## config.mk

```make
export PLATFORM = asap7
export DESIGN_NAME = a0_result_monitor
export DESIGN_NICKNAME = d
export VERILOG_FILES = /design/src/rtl/cpu_mon_pkg.sv /design/src/rtl/sync_fifo.sv /design/src/rtl/a0_result_monitor.sv
export SDC_FILE = /design/constraint.sdc
export NUM_CORES = 1
export LEC_CHECK = 0
export ABC_AREA = 1
export BUFFER_PORTS_ARGS = -buffer_cell BUFx2_ASAP7_75t_R
export CORE_MARGIN = 1.2
export CORE_UTILIZATION = 25
export CORNER = TC
export CTS_CLUSTER_DIAMETER = 50
export DETAILED_ROUTE_END_ITERATION = 8
export SYNTH_ARGS = -nofsm -noshare
export SYNTH_HDL_FRONTEND = slang
export SYNTH_SLANG_ARGS = --single-unit
```

## constraint.sdc

```tcl
# times in ps, capacitances in fF
create_clock -name clk -period 1085 [get_ports clk]
set_input_delay 162.75 -clock clk [delete_from_list [all_inputs] [get_ports clk]]
set_output_delay 162.75 -clock clk [all_outputs]
set_load 2 [all_outputs]
```

## src/rtl/cpu_mon_pkg.sv

```systemverilog
// Shared defaults and width helpers for the a0 result monitor.
//   DATA_WIDTH_DEF : default a0 / FIFO entry width
//   DEPTH_DEF      : default FIFO depth (power of two, >= 2)
//   CNT_WIDTH_DEF  : default drop counter width
//   ptr_w()        : FIFO index width for a given depth
//   level_w()      : occupancy width (0..depth inclusive)
package cpu_mon_pkg;

  localparam int unsigned DATA_WIDTH_DEF = 32;
  localparam int unsigned DEPTH_DEF      = 4;
  localparam int unsigned CNT_WIDTH_DEF  = 8;

  function automatic int unsigned ptr_w(input int unsigned depth);
    return $clog2(depth);
  endfunction

  // One extra bit so that a completely full FIFO can report DEPTH.
  function automatic int unsigned level_w(input int unsigned depth);
    return $clog2(depth) + 1;
  endfunction

endpackage

```

## src/rtl/sync_fifo.sv

```systemverilog
// Synchronous FIFO with a registered head output (no fall-through).
//   clk   : clock
//   rst   : asynchronous active-low reset
//   push  : write request; accepted when not full, or when full with a pop
//   pop   : read request; ignored while empty
//   din   : write data
//   dout  : oldest entry, registered; valid whenever !empty
//   empty : no entries stored
//   full  : DEPTH entries stored
//   level : occupancy 0..DEPTH
module sync_fifo
  import cpu_mon_pkg::*;
#(
  parameter int unsigned DATA_WIDTH = DATA_WIDTH_DEF,
  parameter int unsigned DEPTH      = DEPTH_DEF
) (
  input  logic                      clk,
  input  logic                      rst,
  input  logic                      push,
  input  logic                      pop,
  input  logic [DATA_WIDTH-1:0]     din,
  output logic [DATA_WIDTH-1:0]     dout,
  output logic                      empty,
  output logic                      full,
  output logic [level_w(DEPTH)-1:0] level
);

  localparam int unsigned PtrW = ptr_w(DEPTH);

  // Pointers carry one wrap bit above the index bits.
  logic [PtrW:0]           wr_ptr_q, wr_ptr_d;
  logic [PtrW:0]           rd_ptr_q, rd_ptr_d;
  logic [DATA_WIDTH-1:0]   dout_q, dout_d;
  logic [DATA_WIDTH-1:0]   mem_q [DEPTH];
  logic                    push_en, pop_en;

  assign empty = (wr_ptr_q == rd_ptr_q);
  assign full  = (wr_ptr_q[PtrW] != rd_ptr_q[PtrW]) &&
                 (wr_ptr_q[PtrW-1:0] == rd_ptr_q[PtrW-1:0]);
  assign level = wr_ptr_q - rd_ptr_q;
  assign dout  = dout_q;

  assign pop_en  = pop && !empty;
  assign push_en = push && (!full || pop_en);

  always_comb begin
    wr_ptr_d = wr_ptr_q + {{PtrW{1'b0}}, push_en};
    rd_ptr_d = rd_ptr_q + {{PtrW{1'b0}}, pop_en};
    dout_d   = dout_q;
    if (wr_ptr_d != rd_ptr_d) begin
      // The slot being written this edge becomes the head: bypass memory.
      if (push_en && (rd_ptr_d[PtrW-1:0] == wr_ptr_q[PtrW-1:0])) begin
        dout_d = din;
      end else begin
        dout_d = mem_q[rd_ptr_d[PtrW-1:0]];
      end
    end
  end

  always_ff @(posedge clk or negedge rst) begin
    if (!rst) begin
      wr_ptr_q <= '0;
      rd_ptr_q <= '0;
      dout_q   <= '0;
    end else begin
      wr_ptr_q <= wr_ptr_d;
      rd_ptr_q <= rd_ptr_d;
      dout_q   <= dout_d;
    end
  end

  // Storage needs no reset; entries are only read once the pointers cover them.
  always_ff @(posedge clk) begin
    if (push_en) begin
      mem_q[wr_ptr_q[PtrW-1:0]] <= din;
    end
  end

endmodule

```

## src/rtl/a0_result_monitor.sv

```systemverilog
// Watches the CPU a0 value and queues every change for a host to drain.
//   clk       : clock
//   rst       : asynchronous active-low reset
//   a0_in     : a0 value from the register file
//   en        : capture enable; freezes change detection and last-seen value
//   clr       : synchronous clear of overflow and drop_cnt (FIFO untouched)
//   out_ready : consumer accepts out_data
//   out_valid : FIFO non-empty
//   out_data  : oldest queued change
//   level     : FIFO occupancy 0..DEPTH
//   overflow  : sticky, a change was dropped on a full FIFO
//   drop_cnt  : saturating count of dropped changes
module a0_result_monitor
  import cpu_mon_pkg::*;
#(
  parameter int unsigned DATA_WIDTH = DATA_WIDTH_DEF,
  parameter int unsigned DEPTH      = DEPTH_DEF,
  parameter int unsigned CNT_WIDTH  = CNT_WIDTH_DEF
) (
  input  logic                      clk,
  input  logic                      rst,
  input  logic [DATA_WIDTH-1:0]     a0_in,
  input  logic                      en,
  input  logic                      clr,
  input  logic                      out_ready,
  output logic                      out_valid,
  output logic [DATA_WIDTH-1:0]     out_data,
  output logic [level_w(DEPTH)-1:0] level,
  output logic                      overflow,
  output logic [CNT_WIDTH-1:0]      drop_cnt
);

  logic [DATA_WIDTH-1:0] last_q, last_d;
  logic                  seen_q, seen_d;
  logic                  overflow_q, overflow_d;
  logic [CNT_WIDTH-1:0]  drop_cnt_q, drop_cnt_d;
  logic                  change, pop, drop;
  logic                  fifo_empty, fifo_full;

  // The first enabled sample after reset always counts as a change.
  assign change    = en && (!seen_q || (a0_in != last_q));
  assign out_valid = !fifo_empty;
  assign pop       = out_valid && out_ready;
  assign drop      = change && fifo_full && !pop;

  always_comb begin
    last_d     = last_q;
    seen_d     = seen_q;
    overflow_d = overflow_q;
    drop_cnt_d = drop_cnt_q;
    // Last-seen tracks a0 even when the push is dropped, so a held value
    // is not retried on later cycles.
    if (en) begin
      last_d = a0_in;
      seen_d = 1'b1;
    end
    if (clr) begin
      overflow_d = 1'b0;
      drop_cnt_d = '0;
    end else if (drop) begin
      overflow_d = 1'b1;
      if (drop_cnt_q != {CNT_WIDTH{1'b1}}) begin
        drop_cnt_d = drop_cnt_q + 1'b1;
      end
    end
  end

  always_ff @(posedge clk or negedge rst) begin
    if (!rst) begin
      last_q     <= '0;
      seen_q     <= 1'b0;
      overflow_q <= 1'b0;
      drop_cnt_q <= '0;
    end else begin
      last_q     <= last_d;
      seen_q     <= seen_d;
      overflow_q <= overflow_d;
      drop_cnt_q <= drop_cnt_d;
    end
  end

  assign overflow = overflow_q;
  assign drop_cnt = drop_cnt_q;

  sync_fifo #(
    .DATA_WIDTH (DATA_WIDTH),
    .DEPTH      (DEPTH)
  ) u_fifo (
    .clk   (clk),
    .rst   (rst),
    .push  (change),
    .pop   (pop),
    .din   (a0_in),
    .dout  (out_data),
    .empty (fifo_empty),
    .full  (fifo_full),
    .level (level)
  );

endmodule

```

==> results of run 1 <==
[registers in the layout, summed over array words and instances, names as in the netlist]
signal           count
drop_cnt             8
last_q              32
overflow             1
seen_q               1
u_fifo.dout         32
u_fifo.mem_q       128
u_fifo.rd_ptr_q      3
u_fifo.wr_ptr_q      3
[where the power goes]
| group | switching, W | total (W) | internal [W] |
|---|---|---|---|
| logic | 0.000520 | 0.000922 | 0.000402 |
| registers | 0.0000617 | 0.000456 | 0.000394 |
| clock network | 0.0000813 | 0.000184 | 0.000102 |
[how the worst min path moves through the flow]
stage | startpoint | end | slack, ps | depth (start not counted)
after floorplan | seen_q$_DFFE_PN0P_ | seen_q$_DFFE_PN0P_ | 54 | 1
after global placement | seen_q$_DFFE_PN0P_ | seen_q$_DFFE_PN0P_ | 56 | 1
after detailed placement | seen_q$_DFFE_PN0P_ | seen_q$_DFFE_PN0P_ | 57 | 1
after CTS | seen_q$_DFFE_PN0P_ | seen_q$_DFFE_PN0P_ | 57 | 1
after global routing | seen_q$_DFFE_PN0P_ | seen_q$_DFFE_PN0P_ | 59 | 1
final | seen_q$_DFFE_PN0P_ | seen_q$_DFFE_PN0P_ | 56 | 1
[placed cells by master (no fill, tap or decap)]
cell	synthesis	layout
BUFx2_ASAP7_75t_R	74	84
AND3x1_ASAP7_75t_R	102	102
OA21x2_ASAP7_75t_R	69	69
NAND3x2_ASAP7_75t_R	1	1
INVx3_ASAP7_75t_R	0	1
XNOR2x2_ASAP7_75t_R	19	19
DFFASRHQNx1_ASAP7_75t_R	80	80
BUFx8_ASAP7_75t_R	0	3
DFFHQNx1_ASAP7_75t_R	128	128
TIEHIx1_ASAP7_75t_R	1	80
BUFx16f_ASAP7_75t_R	0	12
BUFx10_ASAP7_75t_R	0	3
OR3x1_ASAP7_75t_R	33	33
XOR2x2_ASAP7_75t_R	21	21
AO21x1_ASAP7_75t_R	164	164
BUFx4f_ASAP7_75t_R	0	1
AND2x2_ASAP7_75t_R	35	35
FAx1_ASAP7_75t_R	1	1
NOR2x1_ASAP7_75t_R	120	120
OR2x2_ASAP7_75t_R	2	2
NOR2x2_ASAP7_75t_R	1	1
AOI211x1_ASAP7_75t_R	1	1
BUFx3_ASAP7_75t_R	12	15
INVx1_ASAP7_75t_R	58	58
NAND3x1_ASAP7_75t_R	39	39
NOR3x1_ASAP7_75t_R	3	3
OA211x2_ASAP7_75t_R	2	2
NAND2x1_ASAP7_75t_R	116	116
OAI21x1_ASAP7_75t_R	74	74
OR4x1_ASAP7_75t_R	1	1
AOI21x1_ASAP7_75t_R	13	13
INVx2_ASAP7_75t_R	4	4
NAND2x2_ASAP7_75t_R	3	3
[worst max-delay path, stage by stage (launching register included)]
cell and delay (ps):
DFFASRHQNx1_ASAP7_75t_R 102, XOR2x2_ASAP7_75t_R 60, NOR2x2_ASAP7_75t_R 15, NAND2x2_ASAP7_75t_R 16
NAND2x2_ASAP7_75t_R 15, INVx2_ASAP7_75t_R 10, NAND2x1_ASAP7_75t_R 11, BUFx3_ASAP7_75t_R 72
NAND2x1_ASAP7_75t_R 153, INVx2_ASAP7_75t_R 27, AOI21x1_ASAP7_75t_R 21, NOR2x1_ASAP7_75t_R 19
AOI21x1_ASAP7_75t_R 79, BUFx3_ASAP7_75t_R 75, NAND3x1_ASAP7_75t_R 20, NAND2x1_ASAP7_75t_R 19
[final cells by class]
| cell class | instances | area [um^2] |
|---|---|---|
| clock buffer | 23 | 5.39 |
| clock inverter | 1 | 0.0729 |
| fill | 2689 | 450 |
| timing repair buffer | 95 | 7.14 |
| inverter | 62 | 2.77 |
| multi-input combinational | 820 | 82.0 |
| sequential | 208 | 67.7 |
| tap | 231 | 6.74 |
| tie | 80 | 3.50 |
[kinds of logic (layout without fill, tap and decap cells)]
group | count (synthesis) | count (layout) | synth area share, %
and+or+nand+nor | 456 | 456 | 27.3
AOI/OAI and AO/OA | 323 | 323 | 20.1
DFF | 208 | 208 | 42.5
buffers and inverters | 149 | 181 | 5.89
xor gates and xnor gates | 40 | 40 | 4.03
adders and majority gates | 1 | 1 | 0.128
other | 1 | 80 | 0.0275
[layer usage]
metal  up-vias  part of all wire, %  routed length (um)  track usage [%]
M7           -                    0                   0                0
M6           0                    0                   0                0
M5           0                  3.5                 126             1.43
M4          67                  7.9                 281             1.40
M3         481                   46                1630             10.4
M2        5942                   43                1540             14.0
M1        4020                    -                   -                -
[through the flow]
stage | area (um^2) | worst slack (ps)
finish | 175 | 311
global route | 175 | 273
CTS | 175 | 316
detailed placement | 170 | 316
global placement | 170 | 324
floorplan | 162 | 594
==> key figures, run 1 <==
Outcome
  • Run status: complete, no violations

Worst hold path
  • Min-Delay Path Class: register to register

Route
  • Via count: 10500
  • Detail Route Antenna Nets: 0
  • Wire length reported by the detailed router: 3570 um
  • Number of optimization iterations in the first detailed-route pass: 4
  • Number of DRC violations after detailed routing: 0
  • Routed vias/inst: 6.91
  • WL per Instance: 2.35 um
  • Initial DRC Count: 236

Timing
  • Maximum clock frequency: 1.29 GHz
  • Hold_ws: 56.4 ps
  • Slew of the pin with the lowest slew margin: 304 ps
  • Number of setup violations in the final report: 0
  • Fin. max-slew vios: 0
  • Number of endpoints with negative hold slack in the final report: 0
  • Remaining max-slew budget at the tightest pin: 5.07%
  • Crit path time final: 774 ps
  • Clock Skew: 9.01 ps
  • Fin crit share: 71.3%
  • Setup repair after global routing missed its margin: false
  • Setup Total Neg Slack: 0 ps

Logic synthesis
  • Post-synthesis instance area: 159 um^2
  • Top flip-flop cell by instance count after synthesis: DFFHQNx1_ASAP7_75t_R
  • Number of unique standard cell types used by synthesis: 29
  • Cells taking the most area after synthesis: DFFHQNx1_ASAP7_75t_R 23%, DFFASRHQNx1_ASAP7_75t_R 19%, AO21x1_ASAP7_75t_R 9.0%, NOR2x1_ASAP7_75t_R 6.6%, NAND2x1_ASAP7_75t_R 6.4%
  • Library cell with the highest instance count after synthesis: AO21x1_ASAP7_75t_R
  • Post-Syn Area per Cell: 0.135 um^2
  • Synth Instances: 1178
  • Flip-flop and latch count after synthesis: 208
  • Register area share after synthesis: 42.5%
  • Most frequent cells after synthesis: 164 x AO21x1_ASAP7_75t_R, 128 x DFFHQNx1_ASAP7_75t_R, 120 x NOR2x1_ASAP7_75t_R, 116 x NAND2x1_ASAP7_75t_R, 102 x AND3x1_ASAP7_75t_R
  • Most area-hungry cell type in the Yosys netlist: DFFHQNx1_ASAP7_75t_R
  • Fraction of post-synthesis cell area in the top cell type by area: 23.5%
  • Post-synth ARST share: 38.5%
  • Synth Warn #: 1

Placed design
  • Placed Cells: 1496
  • IO buf count: 81
  • Detail Placement HPWL: 2310 um
  • Placer's final routability congestion estimate: 0.540

CTS
  • Total number of clock tree sinks: 208
  • Cts-stage hold buffer count: 0
  • Number of levels in the clock H-tree: 1
  • Maximum count of clock buffers along a single path: 3
  • Clock root cell: BUFx8_ASAP7_75t_R
  • Clock Latency Late Sink: 84 ps
  • Post-cts resize count: 0
  • CTS Buf Count: 14
  • Clock edge transition at the registers on the reported setup and hold paths: 17 ps
  • Clock tree from TritonCTS: done
  • Number of buffers inserted to repair setup after CTS: 0

GRT
  • Maximum number of pins on one net before global-route repair: 67
  • Total routing resource utilization after global routing: 5.57%
  • Vias in the first global route: 9483
  • First-pass GRT wire length: 5470 um
  • Overall overflow remaining after global route: 0

Critical path
  • Depth of the most critical reg-to-reg path: 15
  • WP data required: 1143 ps
  • Setup crit start: u_fifo.wr_ptr_q[1]$_DFF_PN0_
  • Worst Path Class, Setup: register to register
  • Crit path DAT: 832 ps
  • Launch point of the worst reg-to-reg path: u_fifo.wr_ptr_q[1]$_DFF_PN0_
  • Worst setup slack for register-to-register paths: 311 ps
  • Startpoint type of the worst setup path: register
  • Endpoint kind of the worst setup timing path: register
  • Crit path capture: u_fifo.dout[19]$_DFFE_PN0P_
  • RR Endpoint: u_fifo.dout[19]$_DFFE_PN0P_
  • Largest driver fanout on the critical path: 66

Die
  • Floorplan die area: 763 um^2
  • Cell Rows: 92
  • Die Y-Extent: 27.6 um
  • Area of the core region: 625 um^2
  • Initial core utilization: 25.4%
  • Die boundary width: 27.6 um
  • I/O pin count: 82

Pwr
  • Leak pwr: 122 nW
  • Power density over the cells: 8910 mW/mm^2
  • Overall power after layout: 0.00156 W
  • VDD IR max: 0.00332 V

Final layout
  • Synth-to-Final Area Change: 10.2%
  • Post-layout util: 28.0%
  • # diodes: 0
  • Fin nets: 1319
  • Final cell count without fillers: 1520
  • Fraction of layout instances using a drive strength above 1: 21.4%

Flow run
  • Number of max-capacitance violations reported: 0
No activity file was read; power rests on OpenSTA's default activity.
==> run 2: changes to the inputs <==
==> constraint.sdc (replaced) <==
# times in ps, capacitances in fF
create_clock -name clk -period 680 [get_ports clk]
set_input_delay 102 -clock clk [delete_from_list [all_inputs] [get_ports clk]]
set_output_delay 102 -clock clk [all_outputs]
set_load 2 [all_outputs]
==> run 2 against run 1 <==
Effect of this change:
- via count hardly changed
- fmax is 36% higher
- clock-buffer cell count shrank 2
- clock skew shrank 1.2 ps
- critical path type unchanged
- register-to-register slack got worse by 200 ps
- highest routed layer unchanged
- largest power group unchanged
- combinational power is 62% higher
- critical path depth decreased by 1
- worst setup slack got worse by 200 ps
==> key figures, run 2 (synthesis results as in run 1) <==
Timing
  • Slew of the pin with the lowest slew margin: 218 ps
  • Setup repair after global routing missed its margin: false
  • Remaining max-slew budget at the tightest pin: 31.9%
  • Hold_ws: 28.7 ps
  • Number of setup violations in the final report: 0
  • Maximum clock frequency: 1.76 GHz
  • Fin. max-slew vios: 0
  • Crit path time final: 569 ps
  • Number of endpoints with negative hold slack in the final report: 0
  • Clock Skew: 7.78 ps
  • Fin crit share: 83.6%
  • Minimum setup slack in the final design: 111 ps
  • Setup Total Neg Slack: 0 ps

Critical path
  • Cell family with most CP delay: buffers and inverters
  • Largest driver fanout on the critical path: 34
  • Startpoint type of the worst setup path: register
  • Worst setup slack for register-to-register paths: 111 ps
  • RR Endpoint: u_fifo.dout[2]$_DFFE_PN0P_
  • Endpoint kind of the worst setup timing path: register
  • Cell chain of the critical path: XOR2x2, NOR2x2, NAND2x2, NAND2x2, INVx2, NAND2x1, BUFx3, XOR2x2, INVx2, OAI21x1, AOI21x1, BUFx3, NAND3x1, NAND2x1
  • Launch point of the worst reg-to-reg path: u_fifo.wr_ptr_q[1]$_DFF_PN0_
  • Critical Path Slowest Stage Cell: DFFASRHQNx1_ASAP7_75t_R
  • Buf/Inv on CP: 4
  • Worst Path Class, Setup: register to register
  • Largest stage delay on the critical path: 105 ps
  • WP data required: 741 ps
  • Depth of the most critical reg-to-reg path: 14
  • Crit path DAT: 630 ps

CTS
  • Clock Latency Late Sink: 84 ps
  • CTS Buf Count: 14
  • Clock tree from TritonCTS: done
  • Maximum count of clock buffers along a single path: 3
  • Number of levels in the clock H-tree: 1
  • Cts-stage hold buffer count: 0
  • Clock root cell: BUFx8_ASAP7_75t_R
  • Clock edge transition at the registers on the reported setup and hold paths: 16 ps
  • Total number of clock tree sinks: 208
  • Post-cts resize count: 0
  • Number of buffers inserted to repair setup after CTS: 0

Die
  • Initial core utilization: 25.4%
  • Area of the core region: 625 um^2
  • I/O pin count: 82
  • Floorplan die area: 763 um^2
  • Die boundary width: 27.6 um
  • Cell Rows: 92
  • Die Y-Extent: 27.6 um

Placed design
  • Placed Cells: 1503
  • Placer's final routability congestion estimate: 0.546
  • IO buf count: 81
  • Pre-CTS setup slack: 115 ps
  • Detail Placement HPWL: 2370 um

Final layout
  • # diodes: 0
  • Fraction of layout instances using a drive strength above 1: 21.8%
  • Fin nets: 1326
  • Final cell count without fillers: 1527
  • Largest register FFs: 128
  • Number of fillers in the final layout: 2722
  • Top library cells by usage in the layout, fill and taps aside: 164 x AO21x1_ASAP7_75t_R, 128 x DFFHQNx1_ASAP7_75t_R, 120 x NOR2x1_ASAP7_75t_R
  • Commonest non-fill, non-tap cell in the layout: AO21x1_ASAP7_75t_R
  • Synth-to-Final Area Change: 11.2%

GRT
  • Overall overflow remaining after global route: 0
  • First-pass GRT wire length: 5620 um
  • Vias in the first global route: 9664
  • Total routing resource utilization after global routing: 5.77%
  • Maximum number of pins on one net before global-route repair: 67

Worst hold path
  • Min-Delay Path Class: primary input to asynchronous set/reset pin

Route
  • Number of optimization iterations in the first detailed-route pass: 4
  • Number of DRC violations after detailed routing: 0
  • Initial DRC Count: 169
  • Routed vias/inst: 6.89
  • Detail Route Antenna Nets: 0
  • Wire length reported by the detailed router: 3680 um
  • WL per Instance: 2.41 um
  • Via count: 10500

Pwr
  • Leak pwr: 124 nW
  • VDD IR max: 0.00757 V
  • Power density over the cells: 14300 mW/mm^2

Outcome
  • Run status: complete, no violations

Flow run
  • Number of max-capacitance violations reported: 0
[run 2: cell count changes in the layout (fill, tap and decap cells not counted)]
cell / delta
CKINVDCx6p67_ASAP7_75t_R: +1
BUFx10_ASAP7_75t_R: -1
BUFx2_ASAP7_75t_R: -3
BUFx8_ASAP7_75t_R: +1
BUFx6f_ASAP7_75t_R: +6
INVx5_ASAP7_75t_R: +1
BUFx24_ASAP7_75t_R: +1
BUFx3_ASAP7_75t_R: +1
[run 2: worst max-delay path by stage]
| stage | startpoint | to | depth (start not counted) |
|---|---|---|---|
| 2_1_floorplan | a0_in[6] | u_fifo.dout[0]$_DFFE_PN0P_ | 15 |
| 3_3_place_gp | a0_in[18] | u_fifo.dout[7]$_DFFE_PN0P_ | 16 |
| 3_5_place_dp | u_fifo.wr_ptr_q[1]$_DFF_PN0_ | u_fifo.dout[2]$_DFFE_PN0P_ | 14 |
| 4_1_cts | u_fifo.wr_ptr_q[1]$_DFF_PN0_ | u_fifo.dout[2]$_DFFE_PN0P_ | 14 |
| 5_1_grt | u_fifo.wr_ptr_q[1]$_DFF_PN0_ | u_fifo.dout[2]$_DFFE_PN0P_ | 14 |
| 6_report | u_fifo.wr_ptr_q[1]$_DFF_PN0_ | u_fifo.dout[2]$_DFFE_PN0P_ | 14 |
[run 2: routing by layer]
layer / up-vias / global-route usage, % / routed length [um]
M2: 5909 / 14.3 / 1560
M7: - / 0 / 0
M5: 0 / 1.47 / 123
M6: 0 / 0 / 0
M1: 4033 / - / -
M4: 64 / 1.61 / 336
M3: 510 / 10.9 / 1660
[run 2: layout make-up]
class / count / area [um^2] / share of cell area (%)
inverter: 62 / 2.77 / 1.57
clock buffer: 21 / 5.58 / 3.16
timing repair buffer: 102 / 8.11 / 4.58
clock inverter: 3 / 0.525 / 0.297
multi-input combinational: 820 / 82.0 / 46.4
tie: 80 / 3.50 / 1.98
sequential: 208 / 67.7 / 38.3
tap: 231 / 6.74 / 3.81
[run 2: power breakdown]
group          internal (W)  switching, W  leakage [nW]
clock              0.000175      0.000137          9.01
sequential         0.000629     0.0000987          43.1
combinational      0.000651      0.000836          72.2
total               0.00145       0.00107           124
[run 2: metrics by stage]
step | util [%] | cell area, um^2 | power, W
2_1_floorplan | - | 162 | 0.00204
5_1_grt | 28.3 | 177 | 0.00263
4_1_cts | 28.3 | 177 | 0.00254
6_report | 28.3 | 177 | 0.00253
3_5_place_dp | 27.3 | 171 | 0.00223
3_3_place_gp | 27.3 | 171 | 0.00222
==> run 3: changes to the inputs <==
==> constraint.sdc (replaced) <==
# times in ps, capacitances in fF
create_clock -name clk -period 520 [get_ports clk]
set_input_delay 78 -clock clk [delete_from_list [all_inputs] [get_ports clk]]
set_output_delay 78 -clock clk [all_outputs]
set_load 2 [all_outputs]
==> run 3 against run 2 <==
Effect of this change:
- fmax rose by 19%
- sequential power grew 30%
- clock skew grew 0.37 ps
- global-route usage down 0.15 points
- highest routed layer unchanged
- clock power increased by 31%
- critical path depth is 2 lower
- flip-flop and latch count stayed put
- die area is the same
- largest power group unchanged
- cell area up 0.77%
- register-to-register slack worse by 70 ps
==> key figures, run 3 (synthesis results as in run 1) <==
GRT
  • Vias in the first global route: 9595
  • First-pass GRT wire length: 5530 um
  • Maximum number of pins on one net before global-route repair: 65
  • Overall overflow remaining after global route: 0
  • Total routing resource utilization after global routing: 5.62%

Worst hold path
  • Hold wc startpoint: clr
  • Number of cells on the worst hold path: 2
  • Min-Delay Path Class: primary input to register
  • Hold worst-path end: drop_cnt[2]$_DFFE_PN0P_

Timing
  • Clock Skew: 8.15 ps
  • Number of setup violations in the final report: 0
  • Remaining max-slew budget at the tightest pin: 38.9%
  • Number of endpoints with negative hold slack in the final report: 0
  • Setup Total Neg Slack: 0 ps
  • Crit path time final: 478 ps
  • Hold_ws: 12.3 ps
  • Setup repair after global routing missed its margin: false
  • Minimum setup slack in the final design: 41.7 ps
  • Maximum clock frequency: 2.09 GHz
  • Slew of the pin with the lowest slew margin: 195 ps
  • Fin. max-slew vios: 0
  • Fin crit share: 92.0%

Route
  • Detail Route Antenna Nets: 0
  • Wire length reported by the detailed router: 3620 um
  • Via count: 10700
  • Initial DRC Count: 289
  • Number of optimization iterations in the first detailed-route pass: 4
  • WL M4: 317 um
  • Number of DRC violations after detailed routing: 0
  • Routed M2 length: 1570 um
  • Routed vias/inst: 6.92
  • WL per Instance: 2.35 um
  • WL M3: 1630 um

Critical path
  • Endpoint kind of the worst setup timing path: register
  • Crit path DAT: 537 ps
  • RR Endpoint: u_fifo.dout[21]$_DFFE_PN0P_
  • Worst setup slack for register-to-register paths: 42 ps
  • Launch point of the worst reg-to-reg path: u_fifo.wr_ptr_q[2]$_DFF_PN0_
  • Worst Path Class, Setup: register to register
  • Largest driver fanout on the critical path: 34
  • Startpoint type of the worst setup path: register
  • Depth of the most critical reg-to-reg path: 12
  • WP data required: 579 ps

Placed design
  • IO buf count: 81
  • Pre-CTS setup slack: 39.8 ps
  • Detail Placement HPWL: 2440 um
  • Placement-stage cell area: 172 um^2
  • Placer's final routability congestion estimate: 0.543

Die
  • Die boundary width: 27.6 um
  • Die Y-Extent: 27.6 um
  • Initial core utilization: 25.4%
  • Cell Rows: 92
  • I/O pin count: 82
  • Area of the core region: 625 um^2
  • Floorplan die area: 763 um^2

CTS
  • CTS Buf Count: 14
  • Total number of clock tree sinks: 208
  • Post-cts resize count: 0
  • Clock tree from TritonCTS: done
  • Clock edge transition at the registers on the reported setup and hold paths: 16 ps
  • Cts-stage hold buffer count: 0
  • Number of levels in the clock H-tree: 1
  • Number of buffers inserted to repair setup after CTS: 0
  • Clock Latency Late Sink: 83 ps
  • Maximum count of clock buffers along a single path: 3
  • Clock root cell: BUFx8_ASAP7_75t_R

Final layout
  • Number of fillers in the final layout: 2661
  • Synth-to-Final Area Change: 12.1%
  • Largest register FFs: 128
  • Multi-input logic area: 82.0 um^2
  • Final std cell area, no fill: 178 um^2
  • Sequential standard cell area: 67.7 um^2
  • Fraction of layout instances using a drive strength above 1: 22.7%
  • Fin nets: 1340
  • Top library cells by usage in the layout, fill and taps aside: 164 x AO21x1_ASAP7_75t_R, 128 x DFFHQNx1_ASAP7_75t_R, 120 x NOR2x1_ASAP7_75t_R
  • Commonest non-fill, non-tap cell in the layout: AO21x1_ASAP7_75t_R
  • # diodes: 0

Pwr
  • VDD IR max: 0.00631 V
  • Power density over the cells: 18600 mW/mm^2
  • Overall power after layout: 0.00332 W
  • Leak pwr: 126 nW

Flow run
  • Number of max-capacitance violations reported: 0

Outcome
  • Run status: complete, no violations
==> run 3: cell types whose count changed in the layout (fill, tap and decap cells not counted), sizes merged <==
cell	delta
BUF	+14
==> run 3: area by class of cell <==
class / instances / area share [%]
clock inverter: 3 / 0.286
clock buffer: 21 / 3.18
multi-input combinational: 820 / 46.0
timing repair buffer: 116 / 5.27
tie: 80 / 1.96
tap: 231 / 3.78
sequential: 208 / 38.0
inverter: 62 / 1.55
==> run 3: worst max-delay path by stage <==
stage          slack [ps]  cells after the start                          from                     endpoint
6_report               42                     12  u_fifo.wr_ptr_q[2]$_DFF_PN0_  u_fifo.dout[21]$_DFFE_PN0P_
2_1_floorplan         110                     15  u_fifo.wr_ptr_q[0]$_DFF_PN0_   u_fifo.dout[0]$_DFFE_PN0P_
3_3_place_gp           45                     16                      a0_in[4]  u_fifo.dout[16]$_DFFE_PN0P_
3_5_place_dp           40                     15                      a0_in[4]  u_fifo.dout[16]$_DFFE_PN0P_
4_1_cts                42                     12  u_fifo.wr_ptr_q[2]$_DFF_PN0_  u_fifo.dout[21]$_DFFE_PN0P_
5_1_grt                23                     12  u_fifo.wr_ptr_q[2]$_DFF_PN0_  u_fifo.dout[14]$_DFFE_PN0P_
==> run 3: per-stage QoR <==
step,utilization (%),instances
2_1_floorplan,-,1257
3_3_place_gp,27.5,1517
3_5_place_dp,27.5,1517
4_1_cts,28.5,1541
5_1_grt,28.5,1541
6_report,28.5,1541
==> run 3: worst max-delay path: stages (launching register included) <==
cell	delay [ps]
DFFASRHQNx1_ASAP7_75t_R	89
XNOR2x2_ASAP7_75t_R	55
NAND2x2_ASAP7_75t_R	19
NAND2x2_ASAP7_75t_R	15
INVx2_ASAP7_75t_R	10
NAND2x1_ASAP7_75t_R	19
XOR2x2_ASAP7_75t_R	43
BUFx3_ASAP7_75t_R	57
OAI21x1_ASAP7_75t_R	26
AOI21x1_ASAP7_75t_R	19
BUFx3_ASAP7_75t_R	55
NAND3x1_ASAP7_75t_R	19
NAND2x1_ASAP7_75t_R	14
==> run 3: metal layers <==
metal,share of wire [%],GRT usage (%)
M7,0,0
M6,0,0
M5,2.6,1.14
M4,8.8,1.43
M3,45,10.5
M2,43,14.5
==> run 3: power by group <==
group / internal, W / switching (W)
combinational: 0.000865 / 0.00110
clock: 0.000232 / 0.000178
sequential: 0.000823 / 0.000121
